[src/rtl/lpm_pkg.sv]
// Shared types for the LPM trie walker: node layout, flag bit positions, walker
// state encoding and the per-level key slicing helper.
package lpm_pkg;

   typedef struct packed {
      logic [31:0] c;  // flags
      logic [31:0] b;  // prefix result
      logic [31:0] a;  // child table base
   } lpm_node_t;

   localparam int unsigned LPM_FLAG_VALID = 0;
   localparam int unsigned LPM_FLAG_LEAF  = 1;

   typedef enum logic [1:0] {
      StIdle,
      StReq,
      StWait,
      StDone
   } lpm_state_e;

   // Zero-extended STRIDE-bit slice of the key for trie level lvl, taken MSB first.
   function automatic logic [31:0] lpm_key_slice(input logic [31:0] key,
                                                 input int unsigned lvl,
                                                 input int unsigned stride);
      logic [31:0] mask;
      int unsigned hi_bits;
      hi_bits = (lvl + 1) * stride;
      mask    = (stride >= 32) ? '1 : ((32'd1 << stride) - 32'd1);
      if (hi_bits > 32) begin
         return '0;
      end
      return (key >> (32 - hi_bits)) & mask;
   endfunction

endpackage

[src/rtl/lpm_walker.sv]
// Longest-prefix-match trie walker: one lookup in flight, one node read per level.
// Optional statistics counters are built when LPM_WALKER_STATS_EN is defined.
module lpm_walker
   import lpm_pkg::*;
#(
   parameter int unsigned STRIDE    = 8,
   parameter int unsigned MAX_STEPS = 4,
   parameter logic [31:0] ROOT_BASE = 32'h0
) (
   input  logic        CLK,
   input  logic        nRST,
   input  logic        in__ENA,
   input  logic [31:0] in_key,
   input  logic [31:0] in_id,
   output logic        in__RDY,
   output logic        mem_req__ENA,
   output logic [95:0] mem_req_v,
   input  logic        mem_req__RDY,
   output logic        mem_resAccept__ENA,
   input  logic        mem_resAccept__RDY,
   input  logic [95:0] mem_resValue,
   input  logic        mem_resValue__RDY,
   input  logic        out__ENA,
   output logic        out__RDY,
   output logic        out_hit,
   output logic [63:0] out_v,
   output logic [31:0] stat_lookups,
   output logic [31:0] stat_memReads
);

   lpm_state_e  state_q, state_d;
   logic [31:0] key_q, key_d;
   logic [31:0] id_q, id_d;
   logic [31:0] addr_q, addr_d;
   logic [31:0] step_q, step_d;
   logic [31:0] best_q, best_d;
   logic        hit_q, hit_d;

   lpm_node_t node;
   logic      in_fire, req_fire, acc_fire, last_step;
   logic      unused_c;

   assign node      = lpm_node_t'(mem_resValue);
   assign in_fire   = (state_q == StIdle) && in__ENA;
   assign req_fire  = (state_q == StReq) && mem_req__RDY;
   assign acc_fire  = (state_q == StWait) && mem_resValue__RDY && mem_resAccept__RDY;
   assign last_step = (step_q == 32'(MAX_STEPS - 1));
   assign unused_c  = ^node.c[31:2];

   always_ff @(posedge CLK) begin
      if (!nRST) begin
         state_q <= StIdle;
         key_q   <= '0;
         id_q    <= '0;
         addr_q  <= '0;
         step_q  <= '0;
         best_q  <= '0;
         hit_q   <= 1'b0;
      end else begin
         state_q <= state_d;
         key_q   <= key_d;
         id_q    <= id_d;
         addr_q  <= addr_d;
         step_q  <= step_d;
         best_q  <= best_d;
         hit_q   <= hit_d;
      end
   end

   always_comb begin
      state_d = state_q;
      key_d   = key_q;
      id_d    = id_q;
      addr_d  = addr_q;
      step_d  = step_q;
      best_d  = best_q;
      hit_d   = hit_q;
      unique case (state_q)
         StIdle: begin
            if (in_fire) begin
               key_d   = in_key;
               id_d    = in_id;
               step_d  = '0;
               hit_d   = 1'b0;
               best_d  = '0;
               addr_d  = ROOT_BASE + lpm_key_slice(in_key, 0, STRIDE);
               state_d = StReq;
            end
         end
         StReq: begin
            if (req_fire) state_d = StWait;
         end
         StWait: begin
            if (acc_fire) begin
               // A leaf without a valid flag keeps the earlier best match.
               if (node.c[LPM_FLAG_VALID]) begin
                  hit_d  = 1'b1;
                  best_d = node.b;
               end
               if (node.c[LPM_FLAG_LEAF] || last_step) begin
                  state_d = StDone;
               end else begin
                  addr_d  = node.a + lpm_key_slice(key_q, step_q + 32'd1, STRIDE);
                  step_d  = step_q + 32'd1;
                  state_d = StReq;
               end
            end
         end
         StDone: begin
            if (out__ENA) state_d = StIdle;
         end
         default: state_d = StIdle;
      endcase
   end

   always_comb begin
      in__RDY            = (state_q == StIdle);
      mem_req__ENA       = req_fire;
      mem_req_v          = (state_q == StReq) ? {step_q, key_q, addr_q} : '0;
      mem_resAccept__ENA = acc_fire;
      out__RDY           = (state_q == StDone);
      out_hit            = (state_q == StDone) ? hit_q : 1'b0;
      out_v              = (state_q == StDone) ? {best_q, id_q} : '0;
   end

`ifdef LPM_WALKER_STATS_EN
   logic [31:0] lookups_q, reads_q;

   always_ff @(posedge CLK) begin
      if (!nRST) begin
         lookups_q <= '0;
         reads_q   <= '0;
      end else begin
         if (in_fire)  lookups_q <= lookups_q + 32'd1;
         if (req_fire) reads_q   <= reads_q + 32'd1;
      end
   end

   assign stat_lookups  = lookups_q;
   assign stat_memReads = reads_q;
`else
   assign stat_lookups  = '0;
   assign stat_memReads = '0;
`endif

endmodule

[config.mk]
export PLATFORM = asap7
export DESIGN_NAME = lpm_walker
export DESIGN_NICKNAME = d
export VERILOG_FILES = /design/src/rtl/lpm_pkg.sv /design/src/rtl/lpm_walker.sv
export SDC_FILE = /design/constraint.sdc
export NUM_CORES = 1
export LEC_CHECK = 0
export BUFFER_PORTS_ARGS = -buffer_cell BUFx3_ASAP7_75t_R
export CORE_MARGIN = 1
export CORE_UTILIZATION = 50
export CORNER = TC
export DETAILED_ROUTE_END_ITERATION = 16
export GPL_TIMING_DRIVEN = 0
export HOLD_SLACK_MARGIN = 6.0
export PLACE_DENSITY = 0.88
export REMOVE_ABC_BUFFERS = 1
export SLEW_MARGIN = 20
export SYNTH_ARGS = -nofsm -noshare
export SYNTH_HDL_FRONTEND = slang
export SYNTH_SLANG_ARGS = --single-unit
[constraint.sdc]
# times in ps, capacitances in fF
create_clock -name CLK -period 860 [get_ports CLK]
set_input_delay 172 -clock CLK [delete_from_list [all_inputs] [get_ports CLK]]
set_output_delay 172 -clock CLK [all_outputs]
set_load 10 [all_outputs]
After elaboration in Yosys (flattened, before gate mapping) --
Index checks and enable logic that the tools add are counted.
Storage, ports and cells: register bits after elaboration 163, output and inout bits 229
Operators by class: $add $sub $neg 4, $lt $le $gt $ge 1, equal/unequal tests 10, shift-type cells 1, multiplexer cells 33, reduce and logical (&&, ||, !) cells 11
Operator list (count):
- 2-to-1 mux 32 bit | 13
- case mux 32 bit (2 select lines) | 3
- 2-to-1 mux 96 bit | 1
- 2-to-1 mux 64 bit | 1
- adder 32 x 1 -> 32 bit (second input constant) | 1
- adder 32 bit | 1
- == test 32 x 2 -> 1 bit (second input constant) | 1
- > comparator 32 x 6 -> 1 bit (second input constant) | 1
- right shift 32 x 32 -> 8 bit | 1
- subtractor 6 x 32 -> 32 bit (first input constant) | 1
- adder 29 x 1 -> 29 bit (second input constant) | 1
- AND reduction 4 bit | 3
- 2-to-1 mux 2 bit | 5
- != test 2 bit (second input constant) | 5
- 2-to-1 mux 1 bit | 8
- case mux 2 bit (4 select lines) | 1
- == test 2 bit (second input constant) | 2
- logical AND 1 bit | 4
- == test 2 x 1 -> 1 bit (second input constant) | 1
- logical NOT 2 bit | 1
- != test 2 x 1 -> 1 bit (second input constant) | 1
- case mux 1 bit (2 select lines) | 1
- AND reduction 2 bit | 1
- nonzero test 2 bit | 1
- logical OR 1 bit | 1

Depth between registers and ports, before layout --
Gate-level depths: netlist of run 1.
word-level depth 15, gate-level depth with buffers 18

Worst setup path before layout of run 1 --
OpenSTA, ideal clock, no wires.
path kind register -> register, start register step_q[5], end register addr_q[21], library setup time 19.8 ps, arrival 657.3 ps, required time 840.2 ps, slack 183.0 ps, cell stages (with the launch flop) 19, buffers on the path 4, period minus slack after synthesis 677.0 ps, path through DFFHQNx1 BUFx3 OR4x1 BUFx3 OR4x1 BUFx6f OA21x2 OR4x1 OR5x1 XNOR2x2 AND5x2 AND5x1 MAJx2 MAJx2 MAJx2 BUFx3 AND4x1 XNOR2x2 OAI22x1
Between the ends: word-level cells in the longest chain between the ends 15, elaborated cells on any way between the ends 21, those cells by class 4 x add/sub; 1 x order compare; 2 x eq/ne; 1 x shift; 11 x mux; 2 x reduce/logical
Ends and longest elaborated chain:
- start: declaration | RTL line lpm_walker.sv:35 | logic [31:0] step_q, step_d;
- start signal: assignment | RTL line lpm_walker.sv:64 | step_q <= step_d;
- branches (longest 15 deep; another with adder 32 x 1 -> 32 bit)
- end signal: assignment | RTL line lpm_walker.sv:63 | addr_q <= addr_d;
- end: declaration | RTL line lpm_walker.sv:34 | logic [31:0] addr_q, addr_d;
Parallel ways; which one is timed is not known. The select of a mux whose other input is x is not followed. A chain may end at the register's enable or synchronous reset.

Worst setup path in the final report of run 1 --
start register step_q[0], end register addr_q[30]
The elaborated chain is that of the path after synthesis.

==> results of run 1 <==
## power by group through the flow
stage	logic, uW	clock network, uW	registers, uW
6_report	268	219	281
5_1_grt	278	226	282
2_1_floorplan	196	0	288
3_5_place_dp	265	0	289
4_1_cts	266	220	281
3_3_place_gp	245	0	291
## logic make-up (layout without fill, tap and decap cells)
logic type | Yosys count | after routing | synth area share (%)
adder cells (fa/ha/maj) | 8 | 8 | 0.679
flip-flops | 163 | 163 | 30.7
XOR/XNOR | 52 | 52 | 5.39
AO/OA/AOI/OAI | 250 | 250 | 19.2
buffers and inverters | 228 | 422 | 9.86
AND/OR/NAND/NOR | 574 | 574 | 34.2
other | 1 | 64 | 0.0283
## stage by stage
stage	hold slack, ps	util, %	cell area [sq um]	TNS [ps]	setup slack (ps)
final	53.9	61.9	188	0	63.1
after CTS	54.1	61.6	187	0	69.7
after global routing	54.8	61.9	188	0	35.7
after global placement	53.7	57.6	175	-15144	-285
after floorplan	52.5	-	145	-3718	-114
after detailed placement	54.1	59.5	180	0	69.3
## critical path, cell delays in order (launching register included)
cell,delay [ps]
DFFHQNx1,106
INVx1,81
OR5x1,57
OR5x1,77
OR2x2,46
OR5x1,57
XNOR2x2,34
AND5x2,44
AND4x1,66
AOI211x1,27
OR5x1,55
AO21x1,38
OR4x1,40
XOR2x2,28
OAI22x1,14
## flip-flops by register name, summed over array words and instances, names as in the netlist
| name | flops |
|---|---|
| step_q | 32 |
| hit_q | 1 |
| key_q | 32 |
| addr_q | 32 |
| best_q | 32 |
| id_q | 32 |
| state_q | 2 |
## synth_stat cells, types with 5 or more instances
library cell and instances:
INVx1 53, NOR2x1 194, OR3x1 25, MAJx2 8, NOR3x1 9, NAND2x1 74
OR2x2 30, OR4x1 24, BUFx3 7, AOI211x1 5, AND5x1 12, OAI21x1 11
XOR2x2 13, AND3x1 117, DFFHQNx1 163, AND2x2 34, XNOR2x2 39, AO222x2 8
OA21x2 65, AND4x1 37, OAI22x1 23, AOI21x1 7, AO21x1 34, OR5x1 16
BUFx2 167, OA211x2 83
## cell type report
type / instances / area [sq um]
clock inverter: 9 / 1.56
inverter: 53 / 2.33
timing repair buffer: 337 / 33.2
clock buffer: 23 / 4.75
multi-input combinational: 884 / 91.9
tie: 64 / 2.80
sequential: 163 / 47.6
tap: 128 / 3.73
fill: 1461 / 115
## cell usage in the layout, fill, tap and decap left out, types with 5 or more instances in the layout
master	count
AND2x2	34
AND3x1	117
AND4x1	37
AND5x1	12
AO21x1	34
AO222x2	8
AOI211x1	5
AOI21x1	7
BUFx10	17
BUFx3	300
BUFx6f	25
DFFHQNx1	161
INVx1	52
MAJx2	8
NAND2x1	74
NOR2x1	194
NOR3x1	9
OA211x2	83
OA21x2	65
OAI21x1	11
OAI22x1	23
OR2x2	30
OR3x1	25
OR4x1	24
OR5x1	16
TIELOx1	64
XNOR2x2	39
XOR2x2	13
## final timing paths
kind / startpoint / end / slack, ps / cells past startpoint
max: step_q[0] / addr_q[30] / 63 / 14
min reg2reg: addr_q[28] / addr_q[28] / 54 / 1
min: addr_q[28] / addr_q[28] / 54 / 1
max reg2reg: step_q[0] / addr_q[30] / 63 / 14
## metal layers
metal	wire length, um	track usage, %	share of wire, %
M7	0	0	0
M6	0	0	0
M5	137	3.05	3.5
M4	690	8.96	18
M3	1770	22.4	45
M2	1330	24.4	34
==> out/results.ini, run 1 <==
[global_routing]
grt_pass1_wl_um = 5960
grt.overflow.total = 0
grt_pass1_vias = 11800
grt_max_degree = 141
grt_use_total_pct = 11.9

[layout]
syn2layout_area_growth_pct = 21.4
nNetsFinal = 1687
drive_gt1_share_pct = 43.1
fin_cells = 1661
antennaDiodeCount = 0

[drt]
ant_nets = 0
drtPass1Iterations = 4
drt_iter0_markers = 296
vias = 12600
detail_route.wl_per_cell_um = 2.36
remaining_drc_errors = 0
wl_um = 3920
viasPerCell = 7.58

[placement]
io_buffers = 301
dp.cells = 1625
finalWeightedCongestion = 0.579
dp_hpwl_um = 2960

[timing]
max_slew_margin_pct = 41.0
tightest_slew_ps = 189
grt_setup_unrepaired = false
setup_viol = 0
hold_violations = 0
report.final.slew_viol_count = 0
clock.fmax_mhz = 1250
finalCritPeriodShare_pct = 92.7
finClkSkew_ps = 6.65
layout_min_cycle_time_ps = 797

[clock_tree]
cts_setup_buffers = 0
cts_buffers = 17
path_clk_slew_ps = 19
h-tree-depth = 4
hold_buffers = 0
clk_latency_ps = 87
post_cts_resized = 0
tritoncts = done
root_buffer = BUFx4
clock-sinks = 163
clock_path_buffers = 2

[synth]
ys_seq_area_share_pct = 30.7
syn-cell-area_sq_um = 155
yosysTopAreaCellShare_pct = 30.7
ys_warn_count = 1
synthCells = 1276
synth_top_cell_by_area = DFFHQNx1
synth_flop_cell = DFFHQNx1
postSynthAreaPerCell_sq_um = 0.121
synthTopCellsByArea = DFFHQNx1, NOR2x1, BUFx2
async_reset_ff_share_pct = 0
synth_seq_cells = 163
ys_types = 40

[critical_path]
crit_fanout = 15
cp.required_ps = 931
cp.arrival_ps = 868
worstSetupPathType = reg2reg
critPathLaunchType = register
end_kind = register

[power_and_ir_drop]
leakagePower_uw = 0.190
swShare_pct = 35.6
p_seq_share_pct = 36.6
intPower_uw = 494
pwr-share-comb_pct = 34.9
power.density_nw_per_um2 = 4090
p_sw_uw = 274
clock_power_share_pct = 28.5
irDropWorstVdd_mv = 1.49
finalPower_uw = 768

[floorplan]
dieArea_sq_um = 384
coreArea_sq_um = 303
die_w_um = 19.6
pin_count = 396
row_count = 64
die_y_um = 19.6
start_util_pct = 51.0

[flow_run]
drv_cap = 0

[worst_hold_path]
hp-class = reg2reg

[status]
outcome = complete, no violations

Power figures use the tool's default switching activity.
==> run 2, diff against run 1 <==
CORE_ASPECT_RATIO = 1.25   (was default)
==> run 2 against run 1 <==
Global-route usage fell by 0.32 points. Largest power group unchanged. Utilization rose by 0.12 points. Cell area rose by 0.58%. Critical path depth did not move. Count of clock-buffer cells in the layout rose by 1. Highest routed layer unchanged. Via count fell by 0.10%. Clock power rose by 8%. Sequential cell count did not move. Power rose by 2.5%. Routed wire length fell by 1.9%.
==> out/results.ini, run 2 (same netlist as run 1, synthesis figures left out) <==
[status]
outcome = complete, no violations

[timing]
hold_ws_ps = 54.2
grt_setup_unrepaired = false
report.final.slew_viol_count = 0
hold_violations = 0
finClkSkew_ps = 7.35
tightest_slew_ps = 195
max_slew_margin_pct = 39.2
finalCritPeriodShare_pct = 94.3
setup_viol = 0
timing.final.ws_setup_ps = 48.8
clock.fmax_mhz = 1230
layout_min_cycle_time_ps = 811

[power_and_ir_drop]
leakagePower_uw = 0.191
power.density_nw_per_um2 = 4170
irDropWorstVdd_mv = 1.84

[critical_path]
crit_family = simple AND/OR/NAND/NOR gates
path_buf_inv = 1
crit_slowest_cell = DFFHQNx1
cp_common_cell = OR5x1
r2r_start = step_q[0]
reg2reg_depth = 14
crit_chain = INVx1 -> OR5x1 -> OR5x1 -> OR2x2 -> OR5x1 -> XNOR2x2 -> AND5x2 -> AND4x1 -> AOI211x1 -> OR5x1 -> AO21x1 -> OR4x1 -> XOR2x2 -> OAI22x1
crit_fanout = 15
critPathLaunchType = register
slowest_delay_ps = 109
end_kind = register
worstSetupPathType = reg2reg
r2r-end = addr_q[30]
reg2reg_slack_ps = 49
cp.required_ps = 929
cp.arrival_ps = 881

[layout]
syn2layout_area_growth_pct = 22.1
layout_commonest_cell = BUFx3
antennaDiodeCount = 0
final_util_pct = 62.1
nNetsFinal = 1687
mostFrequentLayoutCells = BUFx3, NOR2x1, DFFHQNx1, AND3x1, OA211x2
finalInstanceArea_sq_um = 189
drive_gt1_share_pct = 43.1
fin_cells = 1676

[placement]
finalWeightedCongestion = 0.569
dp_hpwl_um = 2920
post_dp_cell_area_sq_um = 181
io_buffers = 301
dp.cells = 1641
post-place-ws_ps = 57.8

[drt]
detail_route.wl_per_cell_um = 2.29
wl_um = 3850
ant_nets = 0
vias = 12600
drtPass1Iterations = 4
remaining_drc_errors = 0
viasPerCell = 7.50
drt_iter0_markers = 292

[worst_hold_path]
hold_end = addr_q[17]
hp-class = reg2reg
whs_path_depth = 1
hold_start = addr_q[17]

[floorplan]
row_count = 72
pin_count = 396
start_util_pct = 50.8
dieArea_sq_um = 384
die_w_um = 17.7
coreArea_sq_um = 304
die_y_um = 21.7

[clock_tree]
post_cts_resized = 0
tritoncts = done
root_buffer = BUFx4
cts_setup_buffers = 0
hold_buffers = 0
h-tree-depth = 4
clock_path_buffers = 2
clk_latency_ps = 88
clock-sinks = 163
path_clk_slew_ps = 20
cts_buffers = 17

[flow_run]
drv_cap = 0

[global_routing]
grt_pass1_wl_um = 5910
grt_max_degree = 141
grt_pass1_vias = 11700
grt_use_total_pct = 11.6
grt.overflow.total = 0

[run 2: area by class of cell]
| class | count | area (sq um) |
|---|---|---|
| inverters | 53 | 2.33 |
| tie cells | 64 | 2.80 |
| fillers | 1480 | 116 |
| multi-input cells | 884 | 91.9 |
| clock buffers | 24 | 5.51 |
| clock inverters | 7 | 1.40 |
| flip-flops and latches | 163 | 47.6 |
| repair buffers | 337 | 33.2 |
| well taps | 144 | 4.20 |
[run 2: worst reg2reg max path: cells and delay by family (launching register included)]
family                 cells  stage delay [ps]
flip-flops                 1              109
AND/OR/NAND/NOR            8              452
XOR/XNOR                   2               63
AO/OA/AOI/OAI              3               82
buffers and inverters      1               90
[run 2: layer usage]
| metal | share of wire [%] | routed length [um] | global-route usage [%] |
|---|---|---|---|
| M7 | 0 | 0 | 0 |
| M3 | 48 | 1840 | 22.9 |
| M4 | 14 | 556 | 6.62 |
| M6 | 0 | 0 | 0 |
| M2 | 33 | 1270 | 23.6 |
| M5 | 4.7 | 182 | 3.85 |
[run 2: worst max-delay path by stage]
stage                           from    endpoint  slack (ps)  depth (start not counted)
after floorplan           state_q[1]   addr_q[0]        -114                          6
after global placement    state_q[1]   addr_q[5]        -287                          6
after detailed placement   step_q[0]  addr_q[30]          58                         14
after CTS                  step_q[0]  addr_q[30]          53                         14
after global routing       step_q[0]  addr_q[30]          24                         14
final                      step_q[0]  addr_q[30]          49                         14
[run 2: power breakdown]
group          switching [uW]  leakage (uW)  internal (uW)
sequential               20.3        0.0363            260
combinational             156         0.146            113
clock                    96.2       0.00940            141
total                     272         0.191            515
[run 2: stage by stage]
step	TNS [ps]	power [uW]
6_report	0	787
5_1_grt	0	805
4_1_cts	0	785
3_5_place_dp	0	554
3_3_place_gp	-14513	536
2_1_floorplan	-3718	483
==> run 3, diff against run 2 <==
==> constraint.sdc (replaced) <==
# times in ps, capacitances in fF
create_clock -name CLK -period 860 [get_ports CLK]
set_input_delay 43 -clock CLK [delete_from_list [all_inputs] [get_ports CLK]]
set_output_delay 43 -clock CLK [all_outputs]
set_load 10 [all_outputs]
==> run 3 against run 2 <==
Count of clock-buffer cells in the layout unchanged. Via count is 13% higher. Utilization rose by 5.7 points. Die area is the same. Largest power group is now combinational logic. Sequential share of layout area shrank 2.1 points. Sequential cell count unchanged. Global-route usage rose by 1.7 points.
==> out/results.ini, run 3 (same netlist as run 1, synthesis figures left out) <==
[status]
outcome = complete, no violations

[global_routing]
grt_use_total_pct = 13.3
grt_pass1_wl_um = 6780
grt_max_degree = 141
grt.overflow.total = 0
grt_pass1_vias = 13100

[timing]
max_slew_margin_pct = 39.1
tightest_slew_ps = 195
layout_min_cycle_time_ps = 815
finalCritPeriodShare_pct = 94.8
hold_ws_ps = 9.75
hold_violations = 0
timing.final.ws_setup_ps = 45.0
report.final.slew_viol_count = 0
clock.fmax_mhz = 1230
grt_setup_unrepaired = false
setup_viol = 0
finClkSkew_ps = 7.72

[critical_path]
crit_fanout = 15
crit_family = simple AND/OR/NAND/NOR gates
path_buf_inv = 1
cp_num_cells = 14
critPathLaunchType = register
worstSetupPathType = reg2reg
crit_chain = INVx1 -> OR5x1 -> OR5x1 -> OR2x2 -> OR5x1 -> XNOR2x2 -> AND5x2 -> AND4x1 -> AOI211x1 -> OR5x1 -> AO21x1 -> OR4x1 -> XOR2x2 -> OAI22x1
cp.arrival_ps = 885
crit_slowest_cell = DFFHQNx1
r2r_start = step_q[0]
end_kind = register
cp.required_ps = 930
reg2reg_depth = 14
slowest_delay_ps = 110
cp_common_cell = OR5x1
crit_start = step_q[0]
reg2reg_slack_ps = 45

[placement]
dp_hpwl_um = 2920
io_buffers = 301
post-place-ws_ps = 57.8
finalWeightedCongestion = 0.569

[layout]
drive_gt1_share_pct = 50.7
multi_input_area_sq_um = 91.9
final_util_pct = 67.7
syn2layout_area_growth_pct = 33.3
n_fill_cell = 1247
antennaDiodeCount = 0
mostFrequentLayoutCells = BUFx3, BUFx2, NOR2x1, DFFHQNx1, AND3x1
layout_commonest_cell = BUFx3
regArea_sq_um = 47.6
nNetsFinal = 1922

[worst_hold_path]
hold_start = in__ENA
whs_path_depth = 3
hp-class = in2reg

[drt]
wl_m3_um = 2270
viasPerCell = 7.44
ant_nets = 0
wl_m2_um = 1400
wl_um = 4510
vias = 14200
remaining_drc_errors = 0
drt_iter0_markers = 374
detail_route.wl_per_cell_um = 2.36
drtPass1Iterations = 5
route.m4.wl_um = 657

[clock_tree]
root_buffer = BUFx4
clk_latency_ps = 88
clock-sinks = 163
tritoncts = done
clock_path_buffers = 2
cts_buffers = 17
post_cts_resized = 0
cts_setup_buffers = 0
path_clk_slew_ps = 19
h-tree-depth = 4

[floorplan]
pin_count = 396
dieArea_sq_um = 384
coreArea_sq_um = 304
row_count = 72
start_util_pct = 50.8
die_w_um = 17.7
die_y_um = 21.7

[power_and_ir_drop]
finalPower_uw = 814
power.density_nw_per_um2 = 3950
leakagePower_uw = 0.208
irDropWorstVdd_mv = 1.69

[flow_run]
drv_cap = 0

==> run 3: layout make-up <==
| cell class | count | area share, % |
|---|---|---|
| Multi-Input combinational cell | 884 | 44.6 |
| Tap cell | 144 | 2.04 |
| Tie cell | 64 | 1.36 |
| Sequential cell | 163 | 23.1 |
| Clock buffer | 24 | 2.67 |
| Clock inverter | 7 | 0.679 |
| Inverter | 53 | 1.13 |
| Timing Repair Buffer | 572 | 24.5 |
==> run 3: routing by layer <==
layer	global-route usage [%]	share of wire, %	vias up
M1	-	-	5276
M2	26.5	31	7460
M3	28.0	50	1275
M4	6.54	15	212
M5	3.75	4.0	0
M6	0	0	0
M7	0	0	-
==> run 3: final timing paths <==
kind | endpoint
worst max-delay path | addr_q[30]
worst min-delay path | step_q[30]
worst max register to register | addr_q[30]
worst min register to register | addr_q[27]
==> run 3: what timing repair did <==
| action | 4_1_cts | 5_1_grt |
|---|---|---|
| endpoints found under the hold margin | 126 | 26 |
| setup endpoints to repair | 0 | 0 |
| hold buffers | 220 | 15 |
==> run 3: tightest hold or removal path, stage by stage <==
cell and delay [ps]:
BUFx3 15, NAND2x1 27, AND4x1 26
==> run 3: report_power, final <==
| group | internal, uW | switching, uW |
|---|---|---|
| Sequential | 260 | 21.4 |
| Clock | 141 | 98.9 |
| Combinational | 127 | 165 |
==> run 3: through the flow <==
stage | std cells | setup TNS [ps] | instance area [sq um]
2_1_floorplan | 1164 | -3718 | 145
6_report | 1911 | 0 | 206
3_5_place_dp | 1641 | 0 | 181
3_3_place_gp | 1609 | -13597 | 175
5_1_grt | 1911 | 0 | 206
4_1_cts | 1892 | 0 | 204
